===== config.mk =====
export PLATFORM = asap7
export DESIGN_NAME = env_gen
export DESIGN_NICKNAME = d
export VERILOG_FILES = /design/src/rtl/sid_pkg.sv /design/src/rtl/env_rate_cnt.sv /design/src/rtl/env_gen.sv
export SDC_FILE = /design/constraint.sdc
export NUM_CORES = 1
export LEC_CHECK = 0
export ABC_AREA = 0
export BUFFER_PORTS_ARGS = -buffer_cell BUFx4_ASAP7_75t_R
export CORE_ASPECT_RATIO = 1.5
export CORE_MARGIN = 1.2
export CORE_UTILIZATION = 30
export CORNER = BC
export CTS_BUF_LIST = BUFx4_ASAP7_75t_R
export DETAILED_ROUTE_END_ITERATION = 6
export GPL_TIMING_DRIVEN = 0
export SLEW_MARGIN = 25
export SYNTH_ARGS = -nofsm -noshare
export SYNTH_HDL_FRONTEND = slang
export SYNTH_HIERARCHICAL = 1
export SYNTH_MINIMUM_KEEP_SIZE = 0
export SYNTH_SLANG_ARGS = --single-unit

===== constraint.sdc =====
# times in ps, capacitances in fF
create_clock -name clk -period 645 [get_ports clk]
set_input_delay 129 -clock clk [delete_from_list [all_inputs] [get_ports clk]]
set_output_delay 129 -clock clk [all_outputs]
set_load 3 [all_outputs]

===== src/rtl/sid_pkg.sv =====
// rtl/sid_pkg.sv - shared types, rate table and helpers for the SID envelope generator
// Contents:
//   adsr_state_t   2-bit ADSR state encoding
//   RATE_PERIOD    16-entry rate period table, in 1 MHz cycles
//   EXP_THR_* / EXP_DIV_*  exponential decay thresholds and divisors
//   sustain_level() nibble-to-level expansion
//   exp_divisor()   divisor selection for the exponential decay counter
package sid_pkg;

    typedef enum logic [1:0] {
        RELEASE       = 2'd0,
        ATTACK        = 2'd1,
        DECAY_SUSTAIN = 2'd2
    } adsr_state_t;

    localparam logic [14:0] RATE_PERIOD [16] = '{
        15'd9,    15'd32,   15'd63,    15'd95,
        15'd149,  15'd220,  15'd267,   15'd313,
        15'd392,  15'd977,  15'd1954,  15'd3126,
        15'd3907, 15'd11720, 15'd19532, 15'd31251
    };

    // Lower bound of each envelope band; the band selects the decay divisor.
    localparam logic [7:0] EXP_THR_1  = 8'd94;
    localparam logic [7:0] EXP_THR_2  = 8'd55;
    localparam logic [7:0] EXP_THR_4  = 8'd27;
    localparam logic [7:0] EXP_THR_8  = 8'd15;
    localparam logic [7:0] EXP_THR_16 = 8'd7;

    localparam logic [4:0] EXP_DIV_1  = 5'd1;
    localparam logic [4:0] EXP_DIV_2  = 5'd2;
    localparam logic [4:0] EXP_DIV_4  = 5'd4;
    localparam logic [4:0] EXP_DIV_8  = 5'd8;
    localparam logic [4:0] EXP_DIV_16 = 5'd16;
    localparam logic [4:0] EXP_DIV_30 = 5'd30;

    // Sustain nibble S maps to level {S,S}, so 0xF reaches full scale.
    function automatic logic [7:0] sustain_level(input logic [3:0] s);
        return {s, s};
    endfunction

    // Level 0 falls into the slowest band; it never steps in that case anyway.
    function automatic logic [4:0] exp_divisor(input logic [7:0] level);
        if (level >= EXP_THR_1)       return EXP_DIV_1;
        else if (level >= EXP_THR_2)  return EXP_DIV_2;
        else if (level >= EXP_THR_4)  return EXP_DIV_4;
        else if (level >= EXP_THR_8)  return EXP_DIV_8;
        else if (level >= EXP_THR_16) return EXP_DIV_16;
        else                          return EXP_DIV_30;
    endfunction

endpackage


===== src/rtl/env_rate_cnt.sv =====
// rtl/env_rate_cnt.sv - 15-bit rate prescaler emitting one tick every RATE_PERIOD[rate_idx] cycles
// Ports:
//   clk       in   1  1 MHz SID clock
//   rst       in   1  synchronous reset, active-high
//   rate_idx  in   4  index into RATE_PERIOD
//   clear     in   1  restart the count from 0
//   tick      out  1  high in the cycle the count sits at period-1
module env_rate_cnt
    import sid_pkg::*;
(
    input  logic       clk,
    input  logic       rst,
    input  logic [3:0] rate_idx,
    input  logic       clear,
    output logic       tick
);

    logic [14:0] cnt;
    logic [14:0] period_m1;

    assign period_m1 = RATE_PERIOD[rate_idx] - 15'd1;

    // Exact-match compare: if the period shrinks below the current count the
    // counter runs on to 0x7FFF and wraps silently before it can match again.
    assign tick = (cnt == period_m1);

    always_ff @(posedge clk) begin
        if (rst || clear || tick) begin
            cnt <= '0;
        end else begin
            cnt <= cnt + 15'd1;
        end
    end

endmodule


===== src/rtl/env_gen.sv =====
// rtl/env_gen.sv - ADSR envelope generator and amplitude scaler for one SID voice
// Optional feature: define ENV_EXP_DECAY_EN for exponential decay/release steps;
// without it every rate tick is a step in all states.
// Ports:
//   clk              in   1   1 MHz SID clock
//   rst              in   1   synchronous reset, active-high
//   control          in   8   voice control byte, bit 0 = gate
//   attack_decay     in   8   [7:4] attack rate, [3:0] decay rate
//   sustain_release  in   8   [7:4] sustain level, [3:0] release rate
//   wave_in          in   12  selected waveform sample
//   env_out          out  8   envelope level
//   env_state        out  2   ADSR state
//   amp_out          out  20  registered wave_in * env_out
module env_gen
    import sid_pkg::*;
(
    input  logic        clk,
    input  logic        rst,
    input  logic [7:0]  control,
    input  logic [7:0]  attack_decay,
    input  logic [7:0]  sustain_release,
    input  logic [11:0] wave_in,
    output logic [7:0]  env_out,
    output adsr_state_t env_state,
    output logic [19:0] amp_out
);

    adsr_state_t state;
    adsr_state_t next_state;
    logic [7:0]  env;
    logic [7:0]  env_next;
    logic        gate;
    logic        gate_prev;
    logic        hist_valid;
    logic        gate_rise;
    logic        gate_fall;
    logic [3:0]  rate_idx;
    logic        rate_tick;
    logic        rate_clear;
    logic        step;
    logic [7:0]  sustain_target;
    logic        ctrl_unused;

    assign gate        = control[0];
    assign ctrl_unused = ^control[7:1];

    // gate_prev is meaningless until one post-reset cycle has loaded it, so a
    // gate already high when reset lifts is not treated as a rising edge.
    assign gate_rise = hist_valid &  gate & ~gate_prev;
    assign gate_fall = hist_valid & ~gate &  gate_prev;

    assign sustain_target = sustain_level(sustain_release[7:4]);

    always_comb begin
        rate_idx = sustain_release[3:0];
        case (state)
            ATTACK:        rate_idx = attack_decay[7:4];
            DECAY_SUSTAIN: rate_idx = attack_decay[3:0];
            default:       rate_idx = sustain_release[3:0];
        endcase
    end

    env_rate_cnt u_rate_cnt (
        .clk      (clk),
        .rst      (rst),
        .rate_idx (rate_idx),
        .clear    (rate_clear),
        .tick     (rate_tick)
    );

`ifdef ENV_EXP_DECAY_EN
    logic [4:0] exp_cnt;

    // exp_cnt counts rate ticks since the last step; the band divisor sets how
    // many ticks make one decay/release step.
    assign step = rate_tick && ((exp_cnt + 5'd1) >= exp_divisor(env));

    always_ff @(posedge clk) begin
        if (rst || rate_clear || (state == ATTACK)) begin
            exp_cnt <= '0;
        end else if (rate_tick) begin
            exp_cnt <= step ? 5'd0 : exp_cnt + 5'd1;
        end
    end
`else
    assign step = rate_tick;
`endif

    always_comb begin
        next_state = state;
        env_next   = env;
        // Gate edges take priority: a tick in the same cycle is dropped.
        if (gate_rise) begin
            next_state = ATTACK;
        end else if (gate_fall) begin
            next_state = RELEASE;
        end else begin
            case (state)
                ATTACK: begin
                    if (rate_tick) begin
                        if (env != 8'hFF) begin
                            env_next = env + 8'd1;
                        end
                        if (env >= 8'hFE) begin
                            next_state = DECAY_SUSTAIN;
                        end
                    end
                end
                DECAY_SUSTAIN: begin
                    // Only ever falls toward the target; a raised target just holds.
                    if (step && (env > sustain_target)) begin
                        env_next = env - 8'd1;
                    end
                end
                RELEASE: begin
                    if (step && (env != 8'd0)) begin
                        env_next = env - 8'd1;
                    end
                end
                default: begin
                    next_state = RELEASE;
                end
            endcase
        end
    end

    assign rate_clear = gate_rise | gate_fall | (next_state != state);

    always_ff @(posedge clk) begin
        if (rst) begin
            state      <= RELEASE;
            env        <= 8'd0;
            gate_prev  <= 1'b0;
            hist_valid <= 1'b0;
            amp_out    <= 20'd0;
        end else begin
            state      <= next_state;
            env        <= env_next;
            gate_prev  <= gate;
            hist_valid <= 1'b1;
            amp_out    <= {8'd0, wave_in} * {12'd0, env};
        end
    end

    assign env_out   = env;
    assign env_state = state;

endmodule


==> metrics, run 1 <==
outcome complete, no violations; FF/Latch Area 13.7 um^2; std cell rows 77; flops & latches, synth 47; clk sinks 47; RSZ-0062 raised after global routing false; gr busiest metal M3; # DRC 0; Post-Synthesis Cells 782; hpwl dp 1.57 mm; Final Max Slew Viols 0; FF-to-FF setup slack 101 ps; worst slew pin tran 104 ps; pin count of the biggest net entering global routing 16; Yosys cell types 41; post-synthesis sequential area ratio 15.5%; final core occ 34.4%; Total Neg Setup Slack 0 ps; fraction of layout cells with a size suffix above 1 47.5%; post-CTS setup buffer count 0; CP cell instances BUFx2 -> INVx1 -> BUFx2 -> AND2x2 -> FAx1 -> INVx1 -> FAx1 -> INVx1 -> FAx1 -> INVx1 -> FAx1 -> OA211x2 -> AO21x1 -> OR5x1 -> AND4x1 -> OA22x2 -> XNOR2x2 -> AND2x2; area used by multi-input combinational logic 64.1 um^2; initial core utilization 30.5%; filler instances 1475; Rel. slew slack 67.4%; Antenna Nets Post-Route 0; Worst EP required 683 ps; Ys Warns 33; clock buffer depth 2; H-tree depth 2; Mapped Nets 881; Antenna diodes 0; GR Util M2 12.1%; vias in the first global route 6189; Max FO, Critical Path 10; CTS resizes 0; max cap viols 0; gr usage total 6.09%; die area 384 um^2; top post-synthesis cells by area DFFHQNx1, FAx1, AND2x2; Worst Skew 3.98 ps; port buffer count 58; GR Util M4 1.21%; Worst path max stage delay 72 ps; Final Hold Fails 0; CP Class flip-flop to flip-flop; DRT Wirelength 1.85 mm; WHS 49.3 ps; worst vdd ir 0.940 mV; Congestion Overflow GR 0; HP Start gate_prev; DR iter-0 viols 126; most common cell after layout, fill and taps aside INVx1; Die Width 16.4 um; Final Wtd Congestion 0.528; Worst Setup End Kind flip-flop; Cell Count, Final, Fillers Out 1002; post-synth top area cell DFFHQNx1; final setup violating endpoints 0; vias per cell 6.19; Root Driver BUFx4; core footprint 290 um^2; I/O pin cnt 68; top cell type's share of synthesized area 15.5%; Area growth syn-to-layout 12.6%; worst-skew pair later-pin latency 46 ps; Leakage 75.1 nW; Routed WL per cell 1.85 um; final worst path period share 84.3%; Primary FF master, synth DFFHQNx1; Hold Crit Class flip-flop to flip-flop; Mapped Area 88.4 um^2; reg2reg start env_out[2]; commonest cells after routing, fill and taps aside INVx1, AND2x2, BUFx4; Post-CTS Hold Buffers 0; first-pass GRT wire length 3.05 mm; CP delay by family, top adder cells; Inserted Clock Buffers 5; CTS tree done; via count 6198; final worst path period need 544 ps; Pre-antenna DRT Iters 4; pwr dens 2330 nW/um^2; M3 Use GR 14.2%; ys async rst share 0%; nets@finish 946; WP data arrival 582 ps; startpoint types flip-flop; Mean Syn Cell Area 0.113 um^2; buffer and inverter count on the worst path 6; Worst Setup SP env_out[2]; CTS clk-pin slew, worst paths 23 ps; Max Freq 1840 MHz; die height 23.4 um; dpl cells 994; Slowest-stage cell, CP FAx1
==> registers in the layout, summed over array words and instances (netlist names) <==
name / cells
hist_valid: 1
gate_prev: 1
env_out: 8
u_rate_cnt/cnt: 15
amp_out: 20
env_state: 2
==> final timing paths <==
| check | endpoint | cells after the start |
|---|---|---|
| worst max-delay path | amp_out[16] | 18 |
| worst min-delay path | env_state[0] | 1 |
| worst max register to register | amp_out[16] | 18 |
| worst min register to register | env_state[0] | 1 |
==> synthesized netlist by cell type, types with 11 or more instances <==
master      n
OAI21x1    13
NAND2x1    23
INVx1     149
OR2x2      22
OA211x2    25
OA21x2     22
NOR2x1     24
BUFx2      34
OR5x1      11
OR3x1      17
MAJx2      18
XOR2x2     19
AO21x1     29
FAx1       61
XNOR2x2    39
AND2x2    123
AND3x1     21
AND4x1     14
DFFHQNx1   47
==> layer usage <==
layer,wire length (um),vias to the layer above
M1,-,2500
M2,646,3420
M3,1060,242
M4,100,36
M5,49,0
M6,0,0
M7,0,-
==> layout make-up <==
class,instances,share of cell area (%)
Buffer,47,4.04
Tap cell,154,4.51
Sequential cell,47,13.8
Timing Repair Buffer,58,5.95
Multi-Input combinational cell,539,64.4
Clock inverter,3,0.234
Clock buffer,5,0.513
Inverter,149,6.55
==> power breakdown <==
group          internal, mW  switching [mW]  leakage [nW]
registers             0.110         0.00113          7.73
logic                0.0288          0.0314          66.8
clock network        0.0212          0.0394         0.544
==> worst reg2reg max path: cells and delay by family, from the launching register on <==
| family | cells | stage delay (ps) |
|---|---|---|
| xor gates and xnor gates | 1 | 20 |
| DFF | 1 | 49 |
| adders and majority gates | 4 | 164 |
| buffers and inverters | 6 | 122 |
| AOI/OAI and AO/OA | 3 | 91 |
| and+or+nand+nor | 4 | 89 |
==> through the flow <==
stage	setup WS, ps	area [um^2]	power, mW
floorplan	99.8	88.4	0.161
global placement	48.2	98.8	0.176
detailed placement	45.5	98.8	0.176
CTS	97.5	99.5	0.234
global route	75.8	99.5	0.240
finish	101	99.5	0.232
==> cells by family (layout without fill, tap and decap cells) <==
kind of cell	count (synthesis)	after routing	share of synthesized area (%)
AO/OA/AOI/OAI	126	126	16.8
AND/OR/NAND/NOR	275	275	28.3
buffers and inverters	196	262	11.9
adder cells (fa/ha/maj)	79	79	16.8
flip-flops	47	47	15.5
XOR/XNOR	59	59	10.7
Note: power is estimated with default switching activity, not from simulation.
==> run 2: changes to the inputs <==
clock period = 550 ps   (was 645 ps; I/O delays follow)
==> run 2 against run 1 <==
  * Design area rose by 0.91%
  * Critical endpoint is now amp_out[17]
  * Clock power rose by 18%
  * Total power is 17% higher
  * Global-route usage stayed put
  * Count of clock-buffer cells in the layout is the same
  * Fmax is 3.1% higher
  * Register-to-register slack worse by 78 ps
  * Highest routed layer unchanged
  * Final cell count increased by 1.0%
  * Combinational power grew 17%
  * Worst hold slack worse by 0.50 ps
  * Non-clock buffer count rose by 10
  * Clock skew rose by 0.098 ps
==> metrics, run 2 (synthesis results as in run 1) <==
outcome complete, no violations (unchanged); via count 6264 (was 6198); pin count of the biggest net entering global routing 16 (unchanged); Final Max Slew Viols 0 (unchanged); WP data arrival 565 ps (was 582 ps); port buffer count 58 (unchanged); Max FO, Critical Path 10 (unchanged); Routed WL per cell 1.84 um (was 1.85 um); WHS Path Cells 1 (unchanged); hold endpoint env_state[0] (unchanged); Worst Skew 4.08 ps (was 3.98 ps); Rel. slew slack 75.0% (was 67.4%); worst vdd ir 1.11 mV (was 0.940 mV); max cap viols 0 (unchanged); pwr dens 2710 nW/um^2 (was 2330 nW/um^2); Worst path max stage delay 53 ps (was 72 ps); RR Endpoint amp_out[17] (was amp_out[16]); gr usage total 6.09% (unchanged); Antenna Nets Post-Route 0 (unchanged); Area growth syn-to-layout 13.6% (was 12.6%); hpwl dp 1.57 mm (unchanged); Die Width 16.4 um (unchanged); gr busiest metal M3 (unchanged); die area 384 um^2 (unchanged); Final Hold Fails 0 (unchanged); final worst path period need 527 ps (was 544 ps); FF/Latch Area 13.7 um^2 (about the same); Post-CTS Hold Buffers 0 (unchanged); area used by multi-input combinational logic 64.1 um^2 (unchanged); CP cell instances BUFx3 -> INVx1 -> BUFx2 -> AND2x2 -> FAx1 -> INVx1 -> FAx1 -> INVx1 -> FAx1 -> INVx1 -> FAx1 -> BUFx3 -> XNOR2x2 -> OR4x1 -> OA22x2 -> OA211x2 -> OR3x1 -> XNOR2x2 -> AND2x2 (was BUFx2 -> INVx1 -> BUFx2 -> AND2x2 -> FAx1 -> INVx1 -> FAx1 -> INVx1 -> FAx1 -> INVx1 -> FAx1 -> OA211x2 -> AO21x1 -> OR5x1 -> AND4x1 -> OA22x2 -> XNOR2x2 -> AND2x2); Leakage 76.8 nW (was 75.1 nW); DR iter-0 viols 126 (unchanged); Pre-antenna DRT Iters 4 (unchanged); CP Class flip-flop to flip-flop (unchanged); max reg flops 20 (unchanged); Antenna diodes 0 (unchanged); GR Util M2 12.1% (unchanged); # DRC 0 (unchanged); core footprint 290 um^2 (unchanged); clock buffer depth 2 (unchanged); Worst EP required 588 ps (was 683 ps); RSZ-0062 raised after global routing false (unchanged); vias per cell 6.19 (about the same); std cell rows 77 (unchanged); R2R cell count 19 (was 18); final worst path period share 95.8% (was 84.3%); commonest cells after routing, fill and taps aside INVx1, AND2x2, BUFx4 (unchanged); GR Util M4 1.21% (unchanged); FF-to-FF setup slack 23 ps (was 101 ps); CTS clk-pin slew, worst paths 23 ps (about the same); I/O pin cnt 68 (unchanged); reg2reg start env_out[6] (was env_out[2]); clk sinks 47 (unchanged); fraction of layout cells with a size suffix above 1 48.3% (was 47.5%); worst-skew pair later-pin latency 46 ps (about the same); vias in the first global route 6189 (unchanged); Total Neg Setup Slack 0 ps (unchanged); Worst Setup End Kind flip-flop (unchanged); CTS tree done (unchanged); most common cell after layout, fill and taps aside INVx1 (unchanged); Inserted Clock Buffers 5 (unchanged); total chip power 0.272 mW (was 0.232 mW); Top reg by flops amp_out (unchanged); Slowest-stage cell, CP FAx1 (unchanged); HP Start gate_prev (unchanged); Hold Crit Class flip-flop to flip-flop (unchanged); M3 Use GR 14.2% (unchanged); first-pass GRT wire length 3.05 mm (unchanged); nets@finish 956 (was 946); DRT Wirelength 1.87 mm (was 1.85 mm); Max Freq 1900 MHz (was 1840 MHz); startpoint types flip-flop (unchanged); Final Wtd Congestion 0.528 (unchanged); filler instances 1475 (unchanged); H-tree depth 2 (unchanged); worst slew pin tran 79.9 ps (was 104 ps); die height 23.4 um (unchanged); Congestion Overflow GR 0 (unchanged); Root Driver BUFx4 (unchanged); initial core utilization 30.5% (unchanged); final setup violating endpoints 0 (unchanged)
==> run 2: cell types whose count changed in the layout (fill, tap and decap cells not counted) <==
cell | previous run | this run
BUFx3 | 6 | 17
BUFx2 | 34 | 33
DFFHQNx1 | 47 | 46
DFFHQNx2 | 0 | 1
==> run 2: power by group <==
part	switching (mW)	internal (mW)	total [mW]
clock network	0.0465	0.0249	0.0714
registers	0.00132	0.129	0.130
logic	0.0368	0.0337	0.0706
total	0.0846	0.188	0.272
==> run 2: critical path: cells and delay by family (launching register included) <==
family,cells,cell delay [ps]
and+or+nand+nor,4,83
buffers and inverters,7,142
adders and majority gates,4,146
xor gates and xnor gates,2,49
AOI/OAI and AO/OA,2,50
DFF,1,42
==> run 2: worst max-delay path by stage <==
stage / start / endpoint / slack, ps / cells after the start
global route: env_out[2] / amp_out[17] / 1 / 18
CTS: env_out[2] / amp_out[16] / 3 / 18
finish: env_out[6] / amp_out[17] / 23 / 19
floorplan: wave_in[2] / amp_out[16] / 24 / 16
detailed placement: wave_in[1] / amp_out[16] / -30 / 17
global placement: wave_in[1] / amp_out[16] / -28 / 17
==> run 2: final cells by class <==
class / count / share of cell area (%)
plain buffers: 47 / 4.02
well taps: 154 / 4.47
flip-flops and latches: 47 / 13.7
repair buffers: 68 / 6.77
clock buffers: 5 / 0.508
clock inverters: 3 / 0.232
multi-input cells: 539 / 63.8
inverters: 149 / 6.49
==> run 2: through the flow <==
stage,util (%),std cells,worst slack (ps),cell area (um^2),hold slack (ps)
finish,34.7,1012,23.0,100,48.8
global route,34.7,1012,1.48,100,50.7
CTS,34.4,1002,2.53,99.5,48.2
detailed placement,34.1,994,-30.5,98.8,49.1
global placement,34.1,994,-27.8,98.8,48.5
floorplan,-,782,23.8,88.4,45.1
==> run 2: repair_timing <==
action	CTS	global route
setup buffers	0	10
endpoints found under the setup margin	0	4
gates resized for setup	0	2
==> run 2: layer usage <==
layer	routed length, um	share of wire (%)
M7	0	0
M6	0	0
M5	47	2.5
M4	93	5.0
M3	1070	57
M2	653	35
==> run 3: changes to the inputs <==
CORE_UTILIZATION = 31   (was 30)
CTS_BUF_LIST = unset   (was BUFx4_ASAP7_75t_R)
==> run 3 against run 2 <==
  * Combinational power about the same
  * Total power increased by 1.6%
  * Critical path depth decreased by 1
  * Clock skew increased by 0.090 ps
  * Design area increased by 0.26%
  * Highest routed layer unchanged
  * Largest cell class unchanged
==> metrics, run 3 (synthesis results as in run 1) <==
outcome complete, no violations (unchanged); Leakage 77.3 nW (was 76.8 nW); vias in the first global route 6293 (was 6189); H-tree depth 2 (unchanged); Gate power share 25.6% (was 25.9%); nets@finish 959 (was 956); first-pass GRT wire length 3.05 mm (unchanged); fraction of layout cells with a size suffix above 1 48.3% (about the same); gr usage total 6.26% (was 6.09%); RR Endpoint amp_out[17] (unchanged); most common cell after layout, fill and taps aside INVx1 (unchanged); Congestion Overflow GR 0 (unchanged); hpwl dp 1.57 mm (about the same); Top reg by flops amp_out (unchanged); Area growth syn-to-layout 13.9% (was 13.6%); die height 23.1 um (was 23.4 um); CP delay by family, top adder cells (unchanged); Worst Setup End Kind flip-flop (unchanged); DR iter-0 viols 154 (was 126); sequential power share 47.1% (was 47.9%); worst vdd ir 1.07 mV (was 1.11 mV); Max Freq 1900 MHz (about the same); commonest cells after routing, fill and taps aside INVx1, AND2x2, BUFx4 (unchanged); core footprint 281 um^2 (was 290 um^2); Die Width 16.2 um (was 16.4 um); Root Driver BUFx4 (unchanged); Slowest-stage cell, CP DFFHQNx1 (was FAx1); clk sinks 47 (unchanged); via count 6321 (was 6264); FF-to-FF setup slack 23 ps (about the same); Pre-antenna DRT Iters 4 (unchanged); RSZ-0062 raised after global routing false (unchanged); # DRC 0 (unchanged); HP Start u_rate_cnt/cnt[13] (was gate_prev); pin count of the biggest net entering global routing 16 (unchanged); pwr dens 2750 nW/um^2 (was 2710 nW/um^2); I/O pin cnt 68 (unchanged); Worst Skew 4.17 ps (was 4.08 ps); Worst path max stage delay 59 ps (was 53 ps); WP data arrival 564 ps (was 565 ps); max reg flops 20 (unchanged); Inserted Clock Buffers 5 (unchanged); buffer and inverter count on the worst path 6 (was 7); DRT Wirelength 1.86 mm (was 1.87 mm); WHS Path Cells 2 (was 1); Routed WL per cell 1.84 um (about the same); final worst path period share 95.7% (was 95.8%); Final Hold Fails 0 (unchanged); worst slew pin tran 80.2 ps (was 79.9 ps); CP Class flip-flop to flip-flop (unchanged); total chip power 0.277 mW (was 0.272 mW); Worst EP required 588 ps (about the same); Antenna diodes 0 (unchanged); Hold Crit Class flip-flop to flip-flop (unchanged); R2R cell count 18 (was 19); gr busiest metal M3 (unchanged); M3 Use GR 14.8% (was 14.2%); clock buffer depth 2 (unchanged); initial core utilization 31.4% (was 30.5%); std cell rows 76 (was 77); max cap viols 0 (unchanged); Rel. slew slack 74.9% (was 75.0%); port buffer count 58 (unchanged); reg2reg start env_out[7] (was env_out[6]); hold endpoint u_rate_cnt/cnt[13] (was env_state[0]); P_int 0.192 mW (was 0.188 mW); CTS tree done (unchanged); WHS 49.2 ps (was 48.8 ps); final worst path period need 527 ps (about the same); CP cell instances INVx1 -> BUFx2 -> AND2x2 -> FAx1 -> INVx1 -> FAx1 -> INVx1 -> FAx1 -> INVx1 -> FAx1 -> BUFx3 -> XNOR2x2 -> OR4x1 -> OA22x2 -> OA211x2 -> OR3x1 -> XNOR2x2 -> AND2x2 (was BUFx3 -> INVx1 -> BUFx2 -> AND2x2 -> FAx1 -> INVx1 -> FAx1 -> INVx1 -> FAx1 -> INVx1 -> FAx1 -> BUFx3 -> XNOR2x2 -> OR4x1 -> OA22x2 -> OA211x2 -> OR3x1 -> XNOR2x2 -> AND2x2); Max FO, Critical Path 10 (unchanged); CTS clk-pin slew, worst paths 23 ps (about the same); Sw Share 30.7% (was 31.1%); GR Util M4 1.23% (was 1.21%); GR Util M2 12.2% (was 12.1%); die area 373 um^2 (was 384 um^2); final setup violating endpoints 0 (unchanged); worst-skew pair later-pin latency 46 ps (about the same); Antenna Nets Post-Route 0 (unchanged); Final Max Slew Viols 0 (unchanged); Worst Setup SP env_out[7] (was env_out[6]); Final Wtd Congestion 0.527 (was 0.528); Clock Power Share 27.3% (was 26.2%); vias per cell 6.24 (was 6.19); startpoint types flip-flop (unchanged); Sw Pwr 0.0849 mW (was 0.0846 mW)
## run 3: worst max path at each step
stage                             end  slack [ps]  depth (start not counted)
after detailed placement  amp_out[18]         -26                         17
final                     amp_out[17]          23                         18
after CTS                 amp_out[16]           6                         18
after global routing      amp_out[17]           4                         18
after global placement    amp_out[16]         -23                         17
after floorplan           amp_out[16]          24                         16
## run 3: what timing repair did
item / 4_1_cts / 5_1_grt
setup buffers: 0 / 13
gates resized for setup: 0 / 1
hold buffers: 0 / 0
endpoints found under the setup margin: 0 / 4
## run 3: power groups by stage
stage                     registers (mW)  clock network, mW  logic (mW)
after detailed placement           0.136                  0      0.0708
final                              0.130             0.0756      0.0708
after global placement             0.136                  0      0.0706
after CTS                          0.130             0.0781      0.0709
after floorplan                    0.135                  0      0.0536
after global routing               0.130             0.0830      0.0739
## run 3: metrics by stage
step	instance area (um^2)	worst slack (ps)	utilization, %	TNS, ps	cells
floorplan	88.4	23.8	-	0	782
CTS	99.5	5.59	35.4	0	1000
finish	101	23.4	35.8	0	1013
global route	101	3.98	35.8	0	1013
detailed placement	98.7	-25.7	35.1	-90.8	992
global placement	98.7	-23.0	35.1	-77.9	992
## run 3: area by class of cell
| cell class | count | area (um^2) |
|---|---|---|
| sequential | 47 | 13.7 |
| fill | 1419 | 181 |
| inverter | 149 | 6.52 |
| buffer | 47 | 4.04 |
| clock buffer | 6 | 0.627 |
| multi-input combinational | 539 | 64.1 |
| clock inverter | 2 | 0.190 |
| timing repair buffer | 71 | 7.06 |
| tap | 152 | 4.43 |
## run 3: routing by layer
layer	vias to the layer above	routed length, um
M3	233	1080
M5	0	52
M1	2527	-
M4	37	92
M6	0	0
M7	-	0
M2	3524	642
## run 3: tightest hold or removal path: stages, from the launching register on
cell and delay, ps:
DFFHQNx1 43, NAND2x1 7, AND4x2 13
